===== config.mk =====
export PLATFORM = ihp-sg13g2
export DESIGN_NAME = vldrdy2to1_join_flat
export DESIGN_NICKNAME = d
export VERILOG_FILES = /design/src/rtl/vldrdy2to1_join_pkg.sv /design/src/rtl/vldrdy2to1_join_if.sv /design/src/rtl/vldrdy_slot.sv /design/src/rtl/vldrdy2to1_join.sv /design/src/flat_wrapper.sv
export SDC_FILE = /design/constraint.sdc
export NUM_CORES = 1
export LEC_CHECK = 0
export ABC_AREA = 1
export BUFFER_PORTS_ARGS = -buffer_cell sg13g2_buf_2
export CAP_MARGIN = 20
export CELL_PAD_IN_SITES_DETAIL_PLACEMENT = 1
export CELL_PAD_IN_SITES_GLOBAL_PLACEMENT = 1
export CORE_ASPECT_RATIO = 1.75
export CORE_MARGIN = 30
export CORE_UTILIZATION = 42
export CTS_CLUSTER_SIZE = 4
export DETAILED_ROUTE_END_ITERATION = 12
export GPL_ROUTABILITY_DRIVEN = 0
export HOLD_SLACK_MARGIN = 0.08
export PLACE_DENSITY_LB_ADDON = 0.1
export SLEW_MARGIN = 0
export SYNTH_ARGS = -nofsm -noshare
export SYNTH_HDL_FRONTEND = slang
export SYNTH_HIERARCHICAL = 1
export SYNTH_SLANG_ARGS = --single-unit

===== constraint.sdc =====
create_clock -name i_clk -period 1.35 [get_ports i_clk]
set_clock_uncertainty 0.1 [all_clocks]
set_input_delay 0 -clock i_clk [delete_from_list [all_inputs] [get_ports i_clk]]
set_output_delay 0 -clock i_clk [all_outputs]
set_load 0.05 [all_outputs]

===== src/rtl/vldrdy2to1_join_pkg.sv =====
// vldrdy2to1_join_pkg: shared defaults for the 2-to-1 valid/ready join.
package vldrdy2to1_join_pkg;
    localparam int DW1_DEF = 8;
    localparam int DW2_DEF = 8;
endpackage


===== src/rtl/vldrdy2to1_join_if.sv =====
// vldrdy2to1_join_if: two input streams and one joined output stream.
interface vldrdy2to1_join_if #(
    parameter int DW1 = vldrdy2to1_join_pkg::DW1_DEF,
    parameter int DW2 = vldrdy2to1_join_pkg::DW2_DEF
);
    logic               i_valid_1;
    logic               o_ready_1;
    logic [DW1-1:0]     i_data_1;
    logic               i_valid_2;
    logic               o_ready_2;
    logic [DW2-1:0]     i_data_2;
    logic               o_valid;
    logic               i_ready;
    logic [DW1+DW2-1:0] o_data;

    modport slave (
        input  i_valid_1, i_data_1, i_valid_2, i_data_2, i_ready,
        output o_ready_1, o_ready_2, o_valid, o_data
    );
    modport master (
        output i_valid_1, i_data_1, i_valid_2, i_data_2, i_ready,
        input  o_ready_1, o_ready_2, o_valid, o_data
    );
endinterface


===== src/rtl/vldrdy_slot.sv =====
// vldrdy_slot: one-entry holding register; a pop on the same cycle as an accept refills it.
module vldrdy_slot #(
    parameter int DW = 8
) (
    input  logic          i_clk,
    input  logic          i_rst,
    input  logic          i_valid,
    output logic          o_ready,
    input  logic [DW-1:0] i_data,
    input  logic          i_pop,
    output logic          o_full,
    output logic [DW-1:0] o_data
);
    logic          full_q, full_d, accept;
    logic [DW-1:0] data_q, data_d;

    always_comb begin
        o_ready = ~i_rst & (~full_q | i_pop);
        accept  = i_valid & o_ready;
        full_d  = accept ? 1'b1 : (i_pop ? 1'b0 : full_q);
        data_d  = accept ? i_data : data_q;
    end

    always_ff @(posedge i_clk or posedge i_rst) begin
        if (i_rst) begin
            full_q <= 1'b0;
            data_q <= '0;
        end else begin
            full_q <= full_d;
            data_q <= data_d;
        end
    end

    assign o_full = full_q;
    assign o_data = data_q;
endmodule


===== src/rtl/vldrdy2to1_join.sv =====
// vldrdy2to1_join: pairs beat n of each input into one registered {data_2, data_1} output beat.
module vldrdy2to1_join #(
    parameter int DW1 = vldrdy2to1_join_pkg::DW1_DEF,
    parameter int DW2 = vldrdy2to1_join_pkg::DW2_DEF
) (
    input  logic                    i_clk,
    input  logic                    i_rst,
    vldrdy2to1_join_if.slave        bus
);
    logic                   s1_full, s2_full, fire;
    logic [DW1-1:0]         s1_data;
    logic [DW2-1:0]         s2_data;
    logic                   o_valid_q, o_valid_d;
    logic [DW1+DW2-1:0]     o_data_q, o_data_d;

    vldrdy_slot #(.DW(DW1)) u_slot1 (
        .i_clk   (i_clk),
        .i_rst   (i_rst),
        .i_valid (bus.i_valid_1),
        .o_ready (bus.o_ready_1),
        .i_data  (bus.i_data_1),
        .i_pop   (fire),
        .o_full  (s1_full),
        .o_data  (s1_data)
    );

    vldrdy_slot #(.DW(DW2)) u_slot2 (
        .i_clk   (i_clk),
        .i_rst   (i_rst),
        .i_valid (bus.i_valid_2),
        .o_ready (bus.o_ready_2),
        .i_data  (bus.i_data_2),
        .i_pop   (fire),
        .o_full  (s2_full),
        .o_data  (s2_data)
    );

    // i_ready feeds fire, and so the input readies, combinationally for full throughput
    always_comb begin
        fire      = s1_full & s2_full & (~o_valid_q | bus.i_ready);
        o_valid_d = fire | (o_valid_q & ~bus.i_ready);
        o_data_d  = fire ? {s2_data, s1_data} : o_data_q;
    end

    always_ff @(posedge i_clk or posedge i_rst) begin
        if (i_rst) begin
            o_valid_q <= 1'b0;
            o_data_q  <= '0;
        end else begin
            o_valid_q <= o_valid_d;
            o_data_q  <= o_data_d;
        end
    end

    assign bus.o_valid = o_valid_q;
    assign bus.o_data  = o_data_q;
endmodule


===== src/flat_wrapper.sv =====
// flat-port wrapper written by rule: the top's interface ports become plain ports
module vldrdy2to1_join_flat 
#(
    parameter int DW1 = vldrdy2to1_join_pkg::DW1_DEF,
    parameter int DW2 = vldrdy2to1_join_pkg::DW2_DEF
)
  (i_clk, i_rst, bus_i_valid_1, bus_i_data_1, bus_i_valid_2, bus_i_data_2, bus_i_ready, bus_o_ready_1, bus_o_ready_2, bus_o_valid, bus_o_data);
  vldrdy2to1_join_if #(.DW1(DW1), .DW2(DW2)) bus_i ();
  input  logic i_clk;
  input  logic i_rst;
  input wire logic [$bits(bus_i.i_valid_1)-1:0] bus_i_valid_1;
  input wire logic [$bits(bus_i.i_data_1)-1:0] bus_i_data_1;
  input wire logic [$bits(bus_i.i_valid_2)-1:0] bus_i_valid_2;
  input wire logic [$bits(bus_i.i_data_2)-1:0] bus_i_data_2;
  input wire logic [$bits(bus_i.i_ready)-1:0] bus_i_ready;
  output wire logic [$bits(bus_i.o_ready_1)-1:0] bus_o_ready_1;
  output wire logic [$bits(bus_i.o_ready_2)-1:0] bus_o_ready_2;
  output wire logic [$bits(bus_i.o_valid)-1:0] bus_o_valid;
  output wire logic [$bits(bus_i.o_data)-1:0] bus_o_data;
  assign bus_i.i_valid_1 = bus_i_valid_1;
  assign bus_i.i_data_1 = bus_i_data_1;
  assign bus_i.i_valid_2 = bus_i_valid_2;
  assign bus_i.i_data_2 = bus_i_data_2;
  assign bus_i.i_ready = bus_i_ready;
  assign bus_o_ready_1 = bus_i.o_ready_1;
  assign bus_o_ready_2 = bus_i.o_ready_2;
  assign bus_o_valid = bus_i.o_valid;
  assign bus_o_data = bus_i.o_data;
  vldrdy2to1_join #(.DW1(DW1), .DW2(DW2)) u_core (.i_clk(i_clk), .i_rst(i_rst), .bus(bus_i));
endmodule

## Yosys cells after proc, flatten, opt, wreduce, memory -nomap -nowiden

Cells that the tools add are included.

| storage, ports and cells | value |
|---|---|
| register bits after elaboration | 35 |
| input bits | 21 |
| logic and storage cells | 27 |

| cells by class | value |
|---|---|
| multiplexer cells | 3 |
| bitwise gates (word level) | 16 |
| reductions and logical operators | 2 |

Operators with widths:

| operator | count |
|---|---|
| 1-bit bitwise AND | 7 |
| 1-bit NOT | 5 |
| 1-bit OR | 4 |
| 2-bit nonzero test | 2 |
| 1-bit two-way mux | 3 |

## Depth between registers and ports, before layout

| depth | value |
|---|---|
| word-level depth | 7 |
| mapped depth | 11 |
| depth with buffers taken out | 9 |

## Hierarchy

The synthesis kept the hierarchy.

Modules (own cells, without submodules):

| module | instances | cells an instance | area an instance (sq um) | sequential area each (sq um) |
|---|---|---|---|---|
| vldrdy_slot | 2 | 41 | 731.2 | 440.9 |
| vldrdy2to1_join | 1 | 76 | 1389.8 | 832.8 |

## Worst setup path before layout

Ideal clock, no wire load.

| timing | value |
|---|---|
| kind | flip-flop to flip-flop |
| start | register u_core.o_valid_q (netlist: u_core/bus.o_valid) |
| end | register u_core.u_slot2.data_q[1] (netlist: u_core/u_slot2/o_data[1]) |
| setup time | 0.120 ns |
| arrival | 1.141 ns |
| required time | 1.130 ns |
| setup slack | -0.010 ns |
| cell stages (with the launch flop) | 11 |
| buffers on the path | 2 |
| clock period less this slack | 1.360 ns |
| path through | dfrbpq_1 nand2_2 nand2_2 buf_8 inv_1 inv_4 nand2_2 nand3_1 buf_4 nand2_1 nand2_1 |

| between the ends | value |
|---|---|
| longest elaborated chain between the ends | 6 |

RTL lines:

| item | line | source |
|---|---|---|
| start, declared | vldrdy2to1_join.sv:13 | `logic o_valid_q, o_valid_d;` |
| start signal, assigned | vldrdy2to1_join.sv:50 | `o_valid_q <= o_valid_d;` |
| 1-bit NOT | vldrdy2to1_join.sv:40 | `fire = s1_full & s2_full & (~o_valid_q \| bus.i_ready);` |
| 1-bit OR | vldrdy2to1_join.sv:40 |  |
| 1-bit bitwise AND | vldrdy2to1_join.sv:40 |  |
| named net u_core.fire | vldrdy2to1_join.sv:10 | `logic s1_full, s2_full, fire;` |
| 1-bit OR | vldrdy_slot.sv:18 | `o_ready = ~i_rst & (~full_q \| i_pop);` |
| 1-bit bitwise AND | vldrdy_slot.sv:18 |  |
| 1-bit bitwise AND | vldrdy_slot.sv:19 | `accept = i_valid & o_ready;` |
| end signal, assigned | vldrdy_slot.sv:30 | `data_q <= data_d;` |
| end, declared | vldrdy_slot.sv:15 | `logic [DW-1:0] data_q, data_d;` |

The timed path passes the listed nets, and every way through them passes these cells.
A chain may end at the register's enable or synchronous reset.

## Worst setup path in the final report

| timing | value |
|---|---|
| start | register u_core.u_slot1.full_q (netlist: u_core/u_slot1/o_full) |
| end | register u_core.u_slot1.full_q (netlist: u_core/u_slot1/o_full) |

| between the ends | value |
|---|---|
| longest elaborated chain between the ends | 6 |
| elaborated cells on any way between the ends | 8 |
| classes of those cells | mux: 1; bitwise: 6; reduce/logical: 1 |

RTL lines:

| item | line | source |
|---|---|---|
| start, declared | vldrdy_slot.sv:14 | `logic full_q, full_d, accept;` |
| start signal, assigned | vldrdy_slot.sv:29 | `full_q <= full_d;` |
| 1-bit bitwise AND (*) (2 in series) | vldrdy2to1_join.sv:40 |  |
| named net u_core.fire | vldrdy2to1_join.sv:10 |  |
| 1-bit OR | vldrdy_slot.sv:18 |  |
| 1-bit bitwise AND | vldrdy_slot.sv:18 |  |
| 1-bit bitwise AND | vldrdy_slot.sv:19 |  |
| 1-bit two-way mux / 2-bit nonzero test (equally long branches) | - |  |

Mark *: on every way through the listed nets, which the timed path passes. The rest lies on a longest branch.

==> summary.txt <==
Run status
  – Status: finished clean

Drt
  – Vias per cell: 5.37
  – Initial DRC count: 42
  – DR WL/cell: 24.6 um
  – Vias: 1311
  – DRT antenna net count: 0
  – DR pass1 iterations: 4
  – WL final: 6000 um
  – Drt drc: 0

Place
  – Post-Place Worst Slack: between 0.15 and 0.2 ns
  – Placed Cells: around 210
  – Hpwl dp: between 4000 and 5000 um
  – PortBufs: 39
  – Post-DP Area: around 3200 sq um

Synthesis
  – Mapped Area: ~2900 sq um
  – Average cell area after synthesis: roughly 18 sq um
  – Synthesis Warnings: 6
  – Distinct cells, synth: 12
  – Synth top area cells: dfrbpq_1 60%, nand2_1 12%, nand2_2 9.5%, nand4_1 6.1%, nand3_1 5.7%
  – Leading area contributor after synthesis: dfrbpq_1
  – Seq cells post-synth: 35
  – Mapped Nets: roughly 180
  – Post-synthesis sequential area ratio: 0.601
  – Area fraction of the dominant cell type after synthesis: 0.601
  – Cells after Synth: roughly 160

Setup path
  – Most frequent CP cell: nand2_2
  – Crit start category: flop
  – Crit path cell chain: nand2_2 > inv_4 > nand2_2 > inv_2 > inv_4 > nand2_2 > nand3_1 > dlygate4sd3_1 > nand2_1
  – Buffers and inverters on the worst path: 4
  – Worst path slowest cell: dlygate4sd3_1
  – Worst Setup End Kind: flop
  – CP max FO: 3
  – Top delay family on crit path: buffers and inverters
  – Kind of critical path: reg2reg
  – Crit path required time: 1.35 ns
  – CP peak stage delay: ~0.41 ns
  – CP arrival: between 1 and 1.5 ns

STA
  – Fin Setup TNS: 0 ns
  – Fin Hold WS: roughly 0.19 ns
  – Setup violations, final: 0
  – Slew @ Worst Pin: 0.231 ns
  – Relative slew slack: 0.908
  – Final hold violation count: 0
  – Tcrit/Tclk final: 0.964
  – Highest Clock Rate: between 0.7 and 0.8 GHz
  – Final Critical Period: between 1 and 1.5 ns
  – Slew Viols, Final: 0
  – Setup ws final: slightly below 0.05 ns
  – Max-fanout violation count: 0

Global route
  – Metal2 usage in global routing: 0.114
  – First-pass GRT wire length: between 9000 and 10000 um
  – Vias in the first global route: 1419
  – Remaining Overflow, GRT: 0
  – Grt Metal3 use: 0.0630
  – GRT Util Overall: 0.0429
  – Initial antenna violation count: 0
  – Metal4 layer usage reported by global route: 0
  – Pin count of the biggest net entering global routing: 9
  – Busiest grt layer: Metal2

Floorplanning
  – Tap Count: 0
  – Starting density of the core: 0.435
  – Ports: 40
  – Die height: approximately 170 um
  – Die area: just over 20000 sq um
  – Number of cell rows: 28
  – Core area: 6550 sq um
  – Width of the die: 122 um

Power
  – Total power draw: 4.04 mW
  – Peak supply drop: approximately 0.0068 V
  – Pwr Density: around 1100 nW/um^2
  – Leak pwr: roughly 180 nW

Cells and area
  – Fin nets: between 200 and 300
  – Share of layout cells above drive strength 1: 0.336
  – Most common cell after layout, fill and taps aside: nand2_1
  – Diode count: 0
  – Most frequent cells in the layout: 47 x nand2_1, 39 x buf_2, 33 x dfrbpq_1
  – Final std cells w/o fill: ~240
  – Final core occ: 0.574
  – Layout area overhead: 31.8%
  – Cell area after layout: about 3800 sq um

Clocking
  – H-tree levels: 3
  – Worst-Skew Late Latency: around 0.22 ns
  – TritonCTS clock tree: built
  – Worst-path clk slew: roughly 0.040 ns
  – Cts bufs inserted: 9
  – CTS Root Cell: buf_4
  – Total clock sinks: 35
  – Setup bufs post-CTS: 0
  – Max Buffers Root-to-Sink: 2

Flow run
  – Max-cap viol count: 0

Min path
  – HP Class: reg2reg
## layer usage
| metal | vias up | part of all wire | routed length [um] |
|---|---|---|---|
| Metal3 | 4 | 0.41 | 2480 |
| Metal1 | 721 | - | - |
| Metal4 | 0 | 0.0012 | 7 |
| Metal5 | - | 0 | 0 |
| Metal2 | 586 | 0.59 | 3510 |
## area by class of cell
type / count / area (sq um)
Fill cell: 439 / 2790
Sequential cell: 35 / 1720
Multi-Input combinational cell: 108 / 969
Timing Repair Buffer: 79 / 844
Clock buffer: 9 / 131
Inverter: 8 / 70.8
Clock inverter: 5 / 27.2
## sequential cells by signal, summed over array words and instances, names as in the netlist
name and count:
u_core/bus.o_valid 1, u_core/u_slot2/o_full 1, u_core/u_slot1/o_data 8, u_core/u_slot2/o_data 8, u_core/u_slot1/o_full 1, u_core/bus.o_data 16
## report_power, final
group | switching, mW | internal, mW
logic | 0.864 | 0.434
registers | 0.177 | 2.07
clock network | 0.239 | 0.255
total | 1.28 | 2.76
## cell usage after synthesis (all sizes together)
cell type,instances
nand2,72
buf,7
dfrbpq,35
inv,8
nand3,18
a21oi,2
nand4,16
## path summary, 6_finish.rpt
kind	start	to	slack, ns	depth (start not counted)
min in group asynchronous	i_rst	u_core/bus.o_data[14]	0.33	3
worst max-delay path	u_core/u_slot1/o_full	u_core/u_slot1/o_full	0.05	9
max in group asynchronous	i_rst	u_core/u_slot1/o_data[3]	0.41	5
worst max register to register	u_core/u_slot1/o_full	u_core/u_slot1/o_full	0.05	9
worst min-delay path	u_core/bus.o_data[7]	u_core/bus.o_data[7]	0.19	2
worst min register to register	u_core/bus.o_data[7]	u_core/bus.o_data[7]	0.19	2
## worst min-delay path, stage by stage, from the launching register on
cell and delay, ns:
dfrbpq_1 0.18, nand2_2 0.04, nand2_2 0.03
## cells by family after synthesis
kind of cell           synth area share
AO/OA/AOI/OAI                   0.00636
buffers and inverters            0.0592
flip-flops                        0.601
AND/OR/NAND/NOR                   0.333
## timing repair
item                                   CTS  global route
endpoints found under the hold margin   28             0
hold buffers                            22             0
gates resized for setup                  0             2
setup endpoints to repair                0             2
Power figures use the tool's default switching activity.
